[src/rtl/idelay_seq_pkg.sv]
// Shared types and constants for the IDELAYCTRL reset/ready sequencer.
package idelay_seq_pkg;

    localparam int RETRY_W = 4;

    typedef enum logic [2:0] {
        WAIT_LOCK,
        SETTLE,
        WAIT_RDY,
        PULSE,
        READY,
        FAIL
    } seq_state_e;

endpackage

[src/rtl/idelay_ctrl_sequencer_if.sv]
// Handshake bundle between the sequencer (master) and the DCM/IDELAYCTRL/capture side (slave).
interface idelay_ctrl_sequencer_if;
    import idelay_seq_pkg::*;

    logic               sys_clk_lock;
    logic               idelay_rdy;
    logic               restart;
    logic               idelay_rst;
    logic               calib_ready;
    logic               calib_fail;
    logic [RETRY_W-1:0] retry_count;

    modport master (
        input  sys_clk_lock, idelay_rdy, restart,
        output idelay_rst, calib_ready, calib_fail, retry_count
    );

    modport slave (
        output sys_clk_lock, idelay_rdy, restart,
        input  idelay_rst, calib_ready, calib_fail, retry_count
    );

endinterface

[src/rtl/idelay_ctrl_sequencer_sync_2ff.sv]
// Two-flop synchroniser for a single asynchronous level, cleared asynchronously.
module sync_2ff (
    input  logic clk,
    input  logic clr,
    input  logic d,
    output logic q
);

    logic meta_q, meta_d;
    logic sync_q, sync_d;

    always_comb begin
        meta_d = d;
        sync_d = meta_q;
    end

    always_ff @(posedge clk or posedge clr) begin
        if (clr) begin
            meta_q <= 1'b0;
            sync_q <= 1'b0;
        end else begin
            meta_q <= meta_d;
            sync_q <= sync_d;
        end
    end

    assign q = sync_q;

endmodule

[src/rtl/idelay_ctrl_sequencer.sv]
// Sequences IDELAYCTRL reset release after DCM lock, retries on ready timeout,
// and reports calibrated/failed status. Outputs are decoded from the next state.
module idelay_ctrl_sequencer
    import idelay_seq_pkg::*;
#(
    parameter int RST_CYCLES  = 16,
    parameter int LOCK_SETTLE = 256,
    parameter int RDY_TIMEOUT = 1024,
    parameter int MAX_RETRY   = 7,
    parameter int CNT_W       = 16
) (
    input  logic                     sys_clk,
    input  logic                     sys_rst,
    idelay_ctrl_sequencer_if.master  bus
);

    if (MAX_RETRY > (1 << RETRY_W) - 1) begin : g_chk_max_retry
        $error("MAX_RETRY must fit in the retry_count width");
    end
    if ((RST_CYCLES - 1) >= (1 << CNT_W) || (LOCK_SETTLE - 1) >= (1 << CNT_W) ||
        (RDY_TIMEOUT - 1) >= (1 << CNT_W)) begin : g_chk_cnt_w
        $error("CNT_W too narrow for the configured cycle counts");
    end

    localparam logic [CNT_W-1:0]   SETTLE_LAST  = CNT_W'(LOCK_SETTLE - 1);
    localparam logic [CNT_W-1:0]   TIMEOUT_LAST = CNT_W'(RDY_TIMEOUT - 1);
    localparam logic [CNT_W-1:0]   PULSE_LAST   = CNT_W'(RST_CYCLES - 1);
    localparam logic [RETRY_W-1:0] RETRY_MAX    = RETRY_W'(MAX_RETRY);

    function automatic logic [RETRY_W-1:0] retry_sat_inc(input logic [RETRY_W-1:0] v);
        return (v >= RETRY_MAX) ? RETRY_MAX : v + 1'b1;
    endfunction

    logic lock_s, rdy_s;

    sync_2ff u_sync_lock (.clk(sys_clk), .clr(sys_rst), .d(bus.sys_clk_lock), .q(lock_s));
    sync_2ff u_sync_rdy  (.clk(sys_clk), .clr(sys_rst), .d(bus.idelay_rdy),   .q(rdy_s));

    seq_state_e         state_q, state_d;
    logic [CNT_W-1:0]   cnt_q, cnt_d;
    logic [RETRY_W-1:0] retry_q, retry_d;
    logic               idelay_rst_q, idelay_rst_d;
    logic               calib_ready_q, calib_ready_d;
    logic               calib_fail_q, calib_fail_d;

    always_ff @(posedge sys_clk or posedge sys_rst) begin
        if (sys_rst) begin
            state_q       <= WAIT_LOCK;
            cnt_q         <= '0;
            retry_q       <= '0;
            idelay_rst_q  <= 1'b1;
            calib_ready_q <= 1'b0;
            calib_fail_q  <= 1'b0;
        end else begin
            state_q       <= state_d;
            cnt_q         <= cnt_d;
            retry_q       <= retry_d;
            idelay_rst_q  <= idelay_rst_d;
            calib_ready_q <= calib_ready_d;
            calib_fail_q  <= calib_fail_d;
        end
    end

    always_comb begin
        state_d = state_q;
        retry_d = retry_q;
        if (bus.restart) begin
            state_d = WAIT_LOCK;
            retry_d = '0;
        end else if (!lock_s && state_q != WAIT_LOCK) begin
            state_d = WAIT_LOCK;
        end else begin
            case (state_q)
                WAIT_LOCK: if (lock_s) state_d = SETTLE;
                SETTLE:    if (cnt_q == SETTLE_LAST) state_d = WAIT_RDY;
                WAIT_RDY: begin
                    // Ready seen on the timeout cycle still counts as success.
                    if (rdy_s) begin
                        state_d = READY;
                    end else if (cnt_q == TIMEOUT_LAST) begin
                        if (retry_q < RETRY_MAX) begin
                            retry_d = retry_sat_inc(retry_q);
                            state_d = PULSE;
                        end else begin
                            state_d = FAIL;
                        end
                    end
                end
                PULSE:     if (cnt_q == PULSE_LAST) state_d = WAIT_RDY;
                READY: begin
                    if (!rdy_s) begin
                        state_d = PULSE;
                        retry_d = '0;
                    end
                end
                FAIL:      state_d = FAIL;
                default:   state_d = WAIT_LOCK;
            endcase
        end
        // Timed states restart their count on entry; untimed states park at zero.
        if (state_d != state_q || !(state_d inside {SETTLE, WAIT_RDY, PULSE})) begin
            cnt_d = '0;
        end else begin
            cnt_d = cnt_q + 1'b1;
        end
    end

    always_comb begin
        idelay_rst_d  = !(state_d == WAIT_RDY || state_d == READY);
        calib_ready_d = (state_d == READY);
        calib_fail_d  = (state_d == FAIL);
    end

    assign bus.idelay_rst  = idelay_rst_q;
    assign bus.calib_ready = calib_ready_q;
    assign bus.calib_fail  = calib_fail_q;
    assign bus.retry_count = retry_q;

endmodule

[src/flat_wrapper.sv]
// flat-port wrapper written by rule: the top's interface ports become plain ports
module idelay_ctrl_sequencer_flat import idelay_seq_pkg::*;
#(
    parameter int RST_CYCLES  = 16,
    parameter int LOCK_SETTLE = 256,
    parameter int RDY_TIMEOUT = 1024,
    parameter int MAX_RETRY   = 7,
    parameter int CNT_W       = 16
)
  (sys_clk, sys_rst, bus_sys_clk_lock, bus_idelay_rdy, bus_restart, bus_idelay_rst, bus_calib_ready, bus_calib_fail, bus_retry_count);
  idelay_ctrl_sequencer_if bus_i ();
  input  logic sys_clk;
  input  logic sys_rst;
  input wire logic [$bits(bus_i.sys_clk_lock)-1:0] bus_sys_clk_lock;
  input wire logic [$bits(bus_i.idelay_rdy)-1:0] bus_idelay_rdy;
  input wire logic [$bits(bus_i.restart)-1:0] bus_restart;
  output wire logic [$bits(bus_i.idelay_rst)-1:0] bus_idelay_rst;
  output wire logic [$bits(bus_i.calib_ready)-1:0] bus_calib_ready;
  output wire logic [$bits(bus_i.calib_fail)-1:0] bus_calib_fail;
  output wire logic [$bits(bus_i.retry_count)-1:0] bus_retry_count;
  assign bus_i.sys_clk_lock = bus_sys_clk_lock;
  assign bus_i.idelay_rdy = bus_idelay_rdy;
  assign bus_i.restart = bus_restart;
  assign bus_idelay_rst = bus_i.idelay_rst;
  assign bus_calib_ready = bus_i.calib_ready;
  assign bus_calib_fail = bus_i.calib_fail;
  assign bus_retry_count = bus_i.retry_count;
  idelay_ctrl_sequencer #(.RST_CYCLES(RST_CYCLES), .LOCK_SETTLE(LOCK_SETTLE), .RDY_TIMEOUT(RDY_TIMEOUT), .MAX_RETRY(MAX_RETRY), .CNT_W(CNT_W)) u_core (.sys_clk(sys_clk), .sys_rst(sys_rst), .bus(bus_i));
endmodule
[config.mk]
export PLATFORM = ihp-sg13g2
export DESIGN_NAME = idelay_ctrl_sequencer_flat
export DESIGN_NICKNAME = d
export VERILOG_FILES = /design/src/rtl/idelay_seq_pkg.sv /design/src/rtl/idelay_ctrl_sequencer_if.sv /design/src/rtl/idelay_ctrl_sequencer_sync_2ff.sv /design/src/rtl/idelay_ctrl_sequencer.sv /design/src/flat_wrapper.sv
export SDC_FILE = /design/constraint.sdc
export NUM_CORES = 1
export LEC_CHECK = 0
export ABC_AREA = 1
export BUFFER_PORTS_ARGS = -buffer_cell sg13g2_buf_2
export CELL_PAD_IN_SITES_DETAIL_PLACEMENT = 1
export CELL_PAD_IN_SITES_GLOBAL_PLACEMENT = 2
export CORE_ASPECT_RATIO = 1.5
export CORE_UTILIZATION = 36
export CTS_BUF_LIST = sg13g2_buf_2 sg13g2_buf_4 sg13g2_buf_8
export CTS_CLUSTER_DIAMETER = 60
export DETAILED_ROUTE_END_ITERATION = 6
export PLACE_DENSITY = 0.85
export SETUP_SLACK_MARGIN = 0.05
export SLEW_MARGIN = 40
export SYNTH_ARGS = -nofsm -noshare
export SYNTH_HDL_FRONTEND = slang
export SYNTH_SLANG_ARGS = --single-unit
[constraint.sdc]
create_clock -name sys_clk -period 1.7 [get_ports sys_clk]
set_clock_uncertainty 0.2 [all_clocks]
set_input_delay 0.255 -clock sys_clk [delete_from_list [all_inputs] [get_ports sys_clk]]
set_output_delay 0.255 -clock sys_clk [all_outputs]
set_load 0.03 [all_outputs]
==> flow_summary_export.csv, run 1 <==
group,metric,value,unit
synthesis,synth_warnings,1,
floorplanning,die_h,141,um
synthesis,syn_area,0.00271,mm2
clock_tree,cts_tree,"built",
critical_path,path_class,"reg2reg",
clock_tree,cts_buffers,9,
final_layout,fillCellCount,520,
final_layout,multi_input_area,0.00119,mm2
clock_tree,clock_path_buffers,2,
routing,drt-initial-drc-count,97,
final_layout,seqCellArea,0.00143,mm2
status,outcome,"finished with violations",
sta,rsz0062_at_grt,"true",
clock_tree,cts.sinks,29,
placement,dp_hpwl,3630,um
status,violations,"setup timing",
job,cap_violations,0,
placement,dp.cells,200,
sta,setup_violations,18,
synthesis,yosysMostFrequentCell,"dfrbpq_1",
synthesis,synthDistinctLibCells,23,
power_and_ir_drop,p_sw,0.000235,W
critical_path,worst-path-buf-inv,3,
synthesis,ys_ff_latch,29,
grt,antenna_found_initial,0,
power_and_ir_drop,total_power,0.00145,W
critical_path,slowest_delay,0.21,ns
critical_path,cp-start-kind,"flop",
sta,maxSlewHeadroom,90.9,%
synthesis,ys_seq_area_share,52.4,%
final_layout,largest-register,"u_core.cnt_q",
grt,grt_max_degree,9,
critical_path,crit_family,"simple AND/OR/NAND/NOR gates",
floorplanning,fp.dieW,106,um
power_and_ir_drop,cellLeakagePower,218,nW
floorplanning,tap_cells,0,
final_layout,finish.utilization,49.1,%
floorplanning,placementRows,27,
final_layout,antenna_cells,0,
floorplanning,initial_core_util,37.7,%
sta,drv_fanout,0,
placement,dpl_cell_area,0.00293,mm2
synthesis,synth_top_area_cell,"dfrbpq_1",
critical_path,cp_common_cell,"nand2_2",
final_layout,area_growth,30.3,%
final_layout,stdcell_count,255,
power_and_ir_drop,swShare,16.3,%
critical_path,worstPathMaxFanout,4,
routing,dr.pass1.iters,4,
routing,wl_per_cell,22.6,um
power_and_ir_drop,p_comb_share,5.5,%
routing,viasPerCell,5.33,
power_and_ir_drop,ir_drop,4.45,mV
grt,gr-usage-all-layers,5.95,%
synthesis,synth_common_cells,"29 x dfrbpq_1, 24 x inv_1, 24 x nor2_1, 18 x nand2_1",
critical_path,cp_slowest_cell,"dfrbpq_2",
routing,wirelength,5760,um
sta,slew_violations,0,
sta,fin_crit,1.81,ns
floorplanning,io-pin-count,12,
power_and_ir_drop,clockPowerShare,29.8,%
power_and_ir_drop,power.density,409,mW/mm2
synthesis,synth_top_area_share,52.4,%
critical_path,cp_cell_sequence,"nand3_1 -> nor3_2 -> nand4_1 -> buf_1 -> inv_2 -> a21oi_2 -> nor2_2 -> nand2_2 -> nand3_1 -> nand2_2 -> nor2_2 -> nand2_2 -> buf_4 -> nor2b_2",
critical_path,required,1.60,ns
grt,grt_overflow,0,
routing,antenna_left,0,
sta,fmax,552,MHz
grt,grt_first_pass_wirelength,9250,um
sta,holdWs,0.0939,ns
sta,tightest_slew,0.229,ns
sta,worst_slack,-0.111,ns
routing,vias,1359,
routing,drc,0,
final_layout,stdcell_area,0.00353,mm2
final_layout,largest_reg_flops,16,
final_layout,fin_nets,255,
placement,io_buffer_count,10,
final_layout,layout-drive-gt1-share,27.1,%
critical_path,worstPathArrival,1.71,ns
hold_path,min_path_type,"in2reg",
synthesis,syn_nets,178,
sta,timing.final.crit_share,107,%
floorplanning,fp.dieArea,0.0150,mm2
power_and_ir_drop,power_frac_seq,64.7,%
floorplanning,fp.coreArea,0.00720,mm2
clock_tree,h-tree-depth,3,
synthesis,syn_area_per_cell,15.7,um2
clock_tree,clockRootBuffer,"buf_4",
clock_tree,insertion_delay,0.23,ns
grt,grt_pass1_vias,1436,
power_and_ir_drop,intPower,0.00121,W
clock_tree,clk_pin_slew,0.04,ns
synthesis,yosys-top-cells-area,"dfrbpq_1 52%, nor2_1 6.4%, inv_1 4.8%",
synthesis,syn-instance-count,173,
critical_path,end_kind,"flop",
sta,hold_violations,0,
placement,gp_congestion,0.464,
synthesis,synth-main-ff-cell,"dfrbpq_1",
-- what timing repair did --
item	4_1_cts	5_1_grt
setup buffers	32	5
pin swaps	3	5
hold buffers	4	0
cloned	0	0
endpoints found under the hold margin	4	0
setup endpoints to repair	19	25
gates resized for setup	10	14
-- worst register-to-register path, stage delays in order (launching register included) --
cell and delay, ns:
dfrbpq_2 0.21, nand3_1 0.13, nor3_2 0.13, nand4_1 0.18, buf_1 0.13, inv_2 0.04
a21oi_2 0.06, nor2_2 0.06, nand2_2 0.07, nand3_1 0.06, nand2_2 0.06, nor2_2 0.06
nand2_2 0.11, buf_4 0.12, nor2b_2 0.07
-- power groups by stage --
stage | clock network (W) | registers [W] | logic, W
CTS | 0.000432 | 0.000934 | 0.0000705
finish | 0.000431 | 0.000935 | 0.0000799
global placement | 0 | 0.000944 | 0.0000556
detailed placement | 0 | 0.000945 | 0.0000568
global route | 0.000480 | 0.000934 | 0.0000881
floorplan | 0 | 0.000944 | 0.0000412
-- placed cells by master (no fill, tap or decap) --
cell            n
buf_1          47
dfrbpq_1       26
inv_1          25
nor2_1         22
buf_2          18
nor2b_2        14
nand2_1        13
nand2_2        11
buf_4          10
nand3_1         9
xnor2_1         8
nand4_1         6
nor2b_1         6
nor3_2          4
nor3_1          4
a21oi_1         4
o21ai_1         4
dlygate4sd3_1   4
nor2_2          3
xor2_1          3
dfrbpq_2        3
inv_2           2
a21oi_2         2
buf_8           2
and2_1          1
a22oi_1         1
nor4_1          1
nand2b_1        1
tielo           1
-- path summary, 6_finish.rpt --
path	from	to	slack [ns]	depth (start not counted)
max in group asynchronous	sys_rst	u_core.u_sync_rdy.meta_q	0.92	3
max	u_core.cnt_q[0]	u_core.cnt_q[7]	-0.11	14
min reg2reg	u_core.bus.retry_count[1]	u_core.bus.retry_count[1]	0.12	2
max reg2reg	u_core.cnt_q[0]	u_core.cnt_q[7]	-0.11	14
min	bus_restart	u_core.bus.retry_count[2]	0.09	4
min in group asynchronous	sys_rst	u_core.cnt_q[5]	0.31	3
-- per-layer routing --
metal   track usage, %  wire length (um)  vias up
Metal2            18.3              3720      591
Metal4           0.192               277        0
Metal1               -                 -      734
Metal5               0                 0        -
Metal3            6.71              1770       34
-- cell families (layout without fill, tap and decap cells) --
kind of cell,after synthesis,in the layout,synth area share (%)
flip-flops,29,29,52.4
buffers and inverters,26,108,5.95
AND/OR/NAND/NOR,95,95,31.8
AO/OA/AOI/OAI,11,11,3.74
XOR/XNOR,11,11,5.89
other,1,1,0.268
-- area by class of cell --
class / instances / share of cell area [%]
Clock inverter: 3 / 0.462
Sequential cell: 29 / 40.3
Inverter: 24 / 3.80
Timing Repair Buffer: 68 / 16.8
Tie cell: 1 / 0.205
Clock buffer: 13 / 4.72
Multi-Input combinational cell: 117 / 33.6
-- stage by stage --
step | setup TNS (ns) | setup slack [ns]
global placement | -0.0361 | -0.0128
global route | -4.41 | -0.242
finish | -1.42 | -0.111
floorplan | -0.759 | -0.0759
CTS | -0.192 | -0.0350
detailed placement | -1.25 | -0.0903
No activity file was read; power rests on OpenSTA's default activity.
==> run 2: changes to the inputs <==
--- a/config.mk
+++ b/config.mk
@@ -10,11 +10,12 @@
 export CELL_PAD_IN_SITES_DETAIL_PLACEMENT = 1
 export CELL_PAD_IN_SITES_GLOBAL_PLACEMENT = 2
 export CORE_ASPECT_RATIO = 1.5
-export CORE_UTILIZATION = 36
-export CTS_BUF_LIST = sg13g2_buf_2 sg13g2_buf_4 sg13g2_buf_8
+export CORE_MARGIN = 20
+export CORE_UTILIZATION = 40
+export CTS_BUF_LIST = sg13g2_buf_4 sg13g2_buf_8
 export CTS_CLUSTER_DIAMETER = 60
 export DETAILED_ROUTE_END_ITERATION = 6
-export PLACE_DENSITY = 0.85
+export PLACE_DENSITY = 0.89
 export SETUP_SLACK_MARGIN = 0.05
 export SLEW_MARGIN = 40
 export SYNTH_ARGS = -nofsm -noshare
==> constraint.sdc (replaced) <==
create_clock -name sys_clk -period 1.8 [get_ports sys_clk]
set_clock_uncertainty 0.2 [all_clocks]
set_input_delay 0.27 -clock sys_clk [delete_from_list [all_inputs] [get_ports sys_clk]]
set_output_delay 0.27 -clock sys_clk [all_outputs]
set_load 0.03 [all_outputs]
==> run 2 against run 1 <==
Effect of this change:
- the run now ends clean
- setup slack improved by 0.13 ns
- combinational power down 8.6%
- fmax is 1.6% higher
- via count fell by 7.1%
- register-to-register slack improved by 0.13 ns
- global-route usage decreased by 0.81 points
- clock power fell by 15%
- cell count decreased by 11%
- largest cell class unchanged
- highest routed layer unchanged
==> flow_summary_export.csv, run 2 (same netlist as run 1, synthesis figures left out) <==
group,metric,value,unit
status,outcome,"complete, no violations",
floorplanning,fp.dieArea,0.0151,mm2
critical_path,worstPathMaxFanout,5,
sta,tns,0,ns
routing,drt-initial-drc-count,68,
sta,setup_violations,0,
clock_tree,clockRootBuffer,"buf_4",
clock_tree,clk_pin_slew,0.04,ns
placement,io_buffer_count,10,
power_and_ir_drop,ir_drop,4.14,mV
clock_tree,cts.sinks,29,
clock_tree,h-tree-depth,3,
routing,wirelength,5120,um
critical_path,worstPathArrival,1.69,ns
final_layout,area_growth,20.8,%
grt,grt_first_pass_wirelength,8110,um
sta,hold_violations,0,
floorplanning,fp.dieW,107,um
floorplanning,tap_cells,0,
final_layout,stdcell_count,228,
sta,timing.final.crit_share,99.1,%
final_layout,mostFrequentLayoutCell,"inv_1",
critical_path,cp-start-kind,"flop",
routing,vias,1263,
placement,dp.cells,196,
sta,maxSlewHeadroom,90.5,%
final_layout,antenna_cells,0,
clock_tree,cts_tree,"built",
final_layout,layout_common_cells,"30 x inv_1, 26 x dfrbpq_1, 23 x nor2_1, 23 x buf_1, 18 x nand2_1",
grt,antenna_found_initial,0,
sta,fmax,561,MHz
floorplanning,initial_core_util,43.0,%
final_layout,seqCellArea,0.00143,mm2
grt,grt_pass1_vias,1311,
routing,drc,0,
final_layout,multi_input_area,0.00116,mm2
final_layout,largest-register,"u_core.cnt_q",
sta,drv_fanout,0,
final_layout,fillCellCount,450,
final_layout,fin_nets,228,
placement,gp_congestion,0.457,
final_layout,largest_reg_flops,16,
sta,rsz0062_at_grt,"true",
job,cap_violations,0,
sta,tightest_slew,0.239,ns
sta,fin_crit,1.78,ns
floorplanning,die_h,141,um
floorplanning,placementRows,25,
power_and_ir_drop,cellLeakagePower,180,nW
sta,slew_violations,0,
routing,viasPerCell,5.54,
floorplanning,fp.coreArea,0.00631,mm2
power_and_ir_drop,power.density,404,mW/mm2
placement,dp_hpwl,3800,um
critical_path,path_class,"reg2reg",
clock_tree,insertion_delay,0.22,ns
clock_tree,clock_path_buffers,2,
hold_path,min_path_type,"reg2reg",
critical_path,required,1.70,ns
routing,dr.pass1.iters,4,
routing,wl_per_cell,22.4,um
critical_path,end_kind,"flop",
final_layout,layout-drive-gt1-share,23.7,%
routing,antenna_left,0,
grt,grt_max_degree,9,
grt,grt_overflow,0,
clock_tree,cts_buffers,9,
floorplanning,io-pin-count,12,
grt,gr-usage-all-layers,5.14,%
[run 2: per-layer routing]
metal	track usage [%]	vias to the layer above	wire (um)
Metal4	0.0633	0	169
Metal2	15.1	572	3180
Metal1	-	669	-
Metal5	0	-	0
Metal3	6.38	22	1770
[run 2: worst max-delay path, stage by stage (launching register included)]
cell      delay [ns]
dfrbpq_2        0.20
nand3_1         0.13
nor3_2          0.13
nand4_1         0.11
buf_2           0.12
buf_2           0.09
inv_2           0.04
a21oi_2         0.05
nor2_2          0.07
nand2_2         0.07
nand3_1         0.05
nand2_2         0.06
nor2_2          0.07
nand2_2         0.11
buf_4           0.12
nor2b_2         0.05
[run 2: worst paths after layout]
kind,start,to,slack (ns),cells after the start
worst max-delay path,u_core.cnt_q[0],u_core.cnt_q[5],0.02,15
worst min-delay path,u_core.u_sync_lock.meta_q,u_core.u_sync_lock.q,0.005,0
worst max register to register,u_core.cnt_q[0],u_core.cnt_q[5],0.02,15
worst min register to register,u_core.u_sync_lock.meta_q,u_core.u_sync_lock.q,0.005,0
max in group asynchronous,sys_rst,u_core.cnt_q[13],0.88,4
min in group asynchronous,sys_rst,u_core.cnt_q[4],0.30,3
[run 2: repair_timing]
action,CTS,global route
endpoints found under the setup margin,16,22
gates resized for setup,9,5
endpoints found under the hold margin,3,0
hold buffers,3,0
pin swaps,2,6
setup buffers,8,5
[run 2: stage by stage]
stage / util [%] / area, um2 / setup slack (ns) / hold slack [ns] / power (W)
6_report: 52.0 / 3280 / 0.0166 / 0.00484 / 0.00132
5_1_grt: 52.0 / 3280 / -0.135 / 0.0105 / 0.00137
4_1_cts: 50.9 / 3210 / -0.000972 / 0.00759 / 0.00132
3_5_place_dp: 45.9 / 2890 / -0.0173 / -0.0147 / 0.000947
3_3_place_gp: 45.9 / 2890 / 0.0675 / -0.0149 / 0.000942
2_1_floorplan: - / 2720 / 0.0241 / -0.0164 / 0.000930
[run 2: layout make-up]
| type | instances | share of cell area [%] |
|---|---|---|
| clock inverter | 7 | 1.16 |
| inverter | 24 | 4.04 |
| clock buffer | 9 | 3.99 |
| multi-input combinational | 117 | 35.3 |
| tie | 1 | 0.221 |
| sequential | 29 | 43.5 |
| timing repair buffer | 41 | 11.8 |
[run 2: power by group]
group	switching [W]	total (W)	internal, W
combinational	0.0000405	0.0000730	0.0000325
clock	0.000173	0.000368	0.000194
sequential	0.00000423	0.000883	0.000879
total	0.000218	0.00132	0.00111
==> run 3: changes to the inputs <==
--- a/config.mk
+++ b/config.mk
@@ -11,11 +11,11 @@
 export CELL_PAD_IN_SITES_GLOBAL_PLACEMENT = 2
 export CORE_ASPECT_RATIO = 1.5
 export CORE_MARGIN = 20
-export CORE_UTILIZATION = 40
+export CORE_UTILIZATION = 36
 export CTS_BUF_LIST = sg13g2_buf_4 sg13g2_buf_8
 export CTS_CLUSTER_DIAMETER = 60
 export DETAILED_ROUTE_END_ITERATION = 6
-export PLACE_DENSITY = 0.89
+export PLACE_DENSITY = 0.85
 export SETUP_SLACK_MARGIN = 0.05
 export SLEW_MARGIN = 40
 export SYNTH_ARGS = -nofsm -noshare
==> constraint.sdc (replaced) <==
create_clock -name sys_clk -period 1.59 [get_ports sys_clk]
set_clock_uncertainty 0.2 [all_clocks]
set_input_delay 0.2385 -clock sys_clk [delete_from_list [all_inputs] [get_ports sys_clk]]
set_output_delay 0.2385 -clock sys_clk [all_outputs]
set_load 0.03 [all_outputs]
==> run 3 against run 2 <==
Effect of this change:
- the run now ends with hold timing, setup timing unresolved
- sequential power up 13%
- cell count up 11%
- fmax is 1.3% higher
- clock-buffer cell count is the same
- largest power group unchanged
- highest routed layer unchanged
==> flow_summary_export.csv, run 3 (same netlist as run 1, synthesis figures left out) <==
group,metric,value,unit
power_and_ir_drop,swShare,16.7,%
hold_path,min_path_type,"reg2reg",
floorplanning,fp.dieArea,0.0162,mm2
floorplanning,io-pin-count,12,
grt,grt_overflow,0,
routing,vias,1356,
routing,wl_metal3,1760,um
job,cap_violations,0,
clock_tree,cts_tree,"built",
power_and_ir_drop,p_comb_share,5.4,%
routing,drc,0,
power_and_ir_drop,cellLeakagePower,218,nW
floorplanning,initial_core_util,37.7,%
clock_tree,clock_path_buffers,2,
final_layout,fillCellCount,525,
sta,drv_fanout,0,
final_layout,largest-register,"u_core.cnt_q",
routing,wl_per_cell,21.8,um
final_layout,fin_nets,253,
power_and_ir_drop,intPower,0.00125,W
final_layout,antenna_cells,0,
critical_path,path_class,"reg2reg",
clock_tree,cts_buffers,9,
grt,grt_max_degree,9,
sta,holdWs,-0.0000981,ns
final_layout,layout-drive-gt1-share,30.8,%
sta,slew_violations,0,
sta,setup_violations,23,
sta,rsz0062_at_grt,"true",
floorplanning,fp.coreArea,0.00720,mm2
status,outcome,"finished with violations",
power_and_ir_drop,ir_drop,3.35,mV
power_and_ir_drop,power.density,424,mW/mm2
clock_tree,clockRootBuffer,"buf_4",
critical_path,cp-start-kind,"flop",
sta,maxSlewHeadroom,90.0,%
routing,dr.pass1.iters,4,
floorplanning,placementRows,27,
sta,tightest_slew,0.251,ns
final_layout,layout_common_cells,"42 x buf_1, 27 x inv_1, 25 x dfrbpq_1, 19 x buf_2, 18 x nor2_1",
clock_tree,h-tree-depth,3,
floorplanning,die_h,146,um
placement,dp_hpwl,3890,um
final_layout,largest_reg_flops,16,
routing,antenna_left,0,
routing,viasPerCell,5.36,
clock_tree,clk_pin_slew,0.04,ns
routing,wirelength,5530,um
power_and_ir_drop,total_power,0.00150,W
sta,tns,-2.95,ns
sta,fin_crit,1.76,ns
sta,timing.final.crit_share,111,%
placement,io_buffer_count,10,
sta,hold_violations,1,
floorplanning,fp.dieW,111,um
final_layout,area_growth,30.4,%
clock_tree,insertion_delay,0.23,ns
power_and_ir_drop,clockPowerShare,28.0,%
critical_path,end_kind,"flop",
critical_path,worstPathMaxFanout,4,
grt,grt_first_pass_wirelength,8890,um
status,violations,"hold timing, setup timing",
final_layout,mostFrequentLayoutCell,"buf_1",
grt,antenna_found_initial,0,
routing,drt-metal2-wl,3600,um
grt,gr-usage-all-layers,5.19,%
sta,fmax,568,MHz
critical_path,worstPathArrival,1.67,ns
sta,worst_slack,-0.171,ns
critical_path,required,1.50,ns
grt,grt_pass1_vias,1392,
floorplanning,tap_cells,0,
placement,gp_congestion,0.473,
power_and_ir_drop,power_frac_seq,66.6,%
clock_tree,cts.sinks,29,
routing,drt-initial-drc-count,56,
routing,metal4_length,176,um
power_and_ir_drop,p_sw,0.000251,W
[run 3: cell count changes in the layout (fill, tap and decap cells not counted), moves of 2 or more]
cell,change
nand2_1,-6
nor3_2,+2
nor2_2,+5
nor3_1,-2
buf_1,+19
nand2_2,+6
nor2_1,-5
buf_2,+7
inv_2,+2
inv_1,-3
[run 3: area by class of cell]
| class | instances | area [um2] | share of cell area, % |
|---|---|---|---|
| clock inverter | 7 | 38.1 | 1.08 |
| sequential | 29 | 1430 | 40.4 |
| timing repair buffer | 66 | 581 | 16.4 |
| multi-input combinational | 117 | 1210 | 34.3 |
| clock buffer | 9 | 131 | 3.69 |
| inverter | 24 | 142 | 4.00 |
| tie | 1 | 7.26 | 0.205 |
[run 3: path summary, 6_finish.rpt]
check | startpoint | to | slack (ns) | cells after the start
hold reg to reg | u_core.u_sync_lock.meta_q | u_core.u_sync_lock.q | -0.0001 | 0
hold / removal | u_core.u_sync_lock.meta_q | u_core.u_sync_lock.q | -0.0001 | 0
setup reg to reg | u_core.cnt_q[0] | u_core.cnt_q[5] | -0.17 | 14
setup / recovery | u_core.cnt_q[0] | u_core.cnt_q[5] | -0.17 | 14
min in group asynchronous | sys_rst | u_core.u_sync_rdy.meta_q | 0.15 | 2
max in group asynchronous | sys_rst | u_core.state_q[2] | 0.74 | 3
[run 3: routing by layer]
metal | track usage [%] | share of wire (%) | vias to the layer above
Metal1 | - | - | 721
Metal5 | 0 | 0 | -
Metal2 | 16.0 | 65 | 609
Metal4 | 0.178 | 3.2 | 0
Metal3 | 5.97 | 32 | 26
[run 3: worst max-delay path, stage by stage (launching register included)]
cell      delay, ns
dfrbpq_2       0.20
nand3_1        0.11
nor3_2         0.10
nand4_1        0.13
buf_2          0.13
nor3_2         0.10
nand3_1        0.13
nand2_2        0.06
nand2_2        0.05
nand2_2        0.04
nand2_2        0.06
nor2_2         0.06
nand2_2        0.10
buf_2          0.12
nor2b_2        0.04
[run 3: metrics by stage]
stage / utilization [%] / hold slack [ns] / cell area, um2 / std cells / setup slack, ns
finish: 49.1 / -0.0000981 / 3540 / 253 / -0.171
global route: 49.1 / 0.00465 / 3540 / 253 / -0.295
CTS: 47.9 / 0.000796 / 3450 / 252 / -0.122
global placement: 42.2 / -0.0158 / 3040 / 214 / -0.0971
floorplan: - / -0.0164 / 2720 / 173 / -0.186
detailed placement: 42.2 / -0.0152 / 3040 / 214 / -0.172
[run 3: power groups by stage]
stage | combinational [W] | clock, W | sequential [W]
floorplan | 0.0000442 | 0 | 0.00101
global placement | 0.0000623 | 0 | 0.00101
detailed placement | 0.0000645 | 0 | 0.00101
CTS | 0.0000757 | 0.000433 | 0.000999
global route | 0.0000886 | 0.000470 | 0.000998
finish | 0.0000805 | 0.000420 | 0.000999
[run 3: timing repair]
action | in CTS | in global routing
setup buffers | 20 | 4
resized for setup | 13 | 20
pin swaps | 7 | 4
endpoints found under the setup margin | 22 | 25
hold endpoints to repair | 2 | 0
hold buffers | 2 | 0
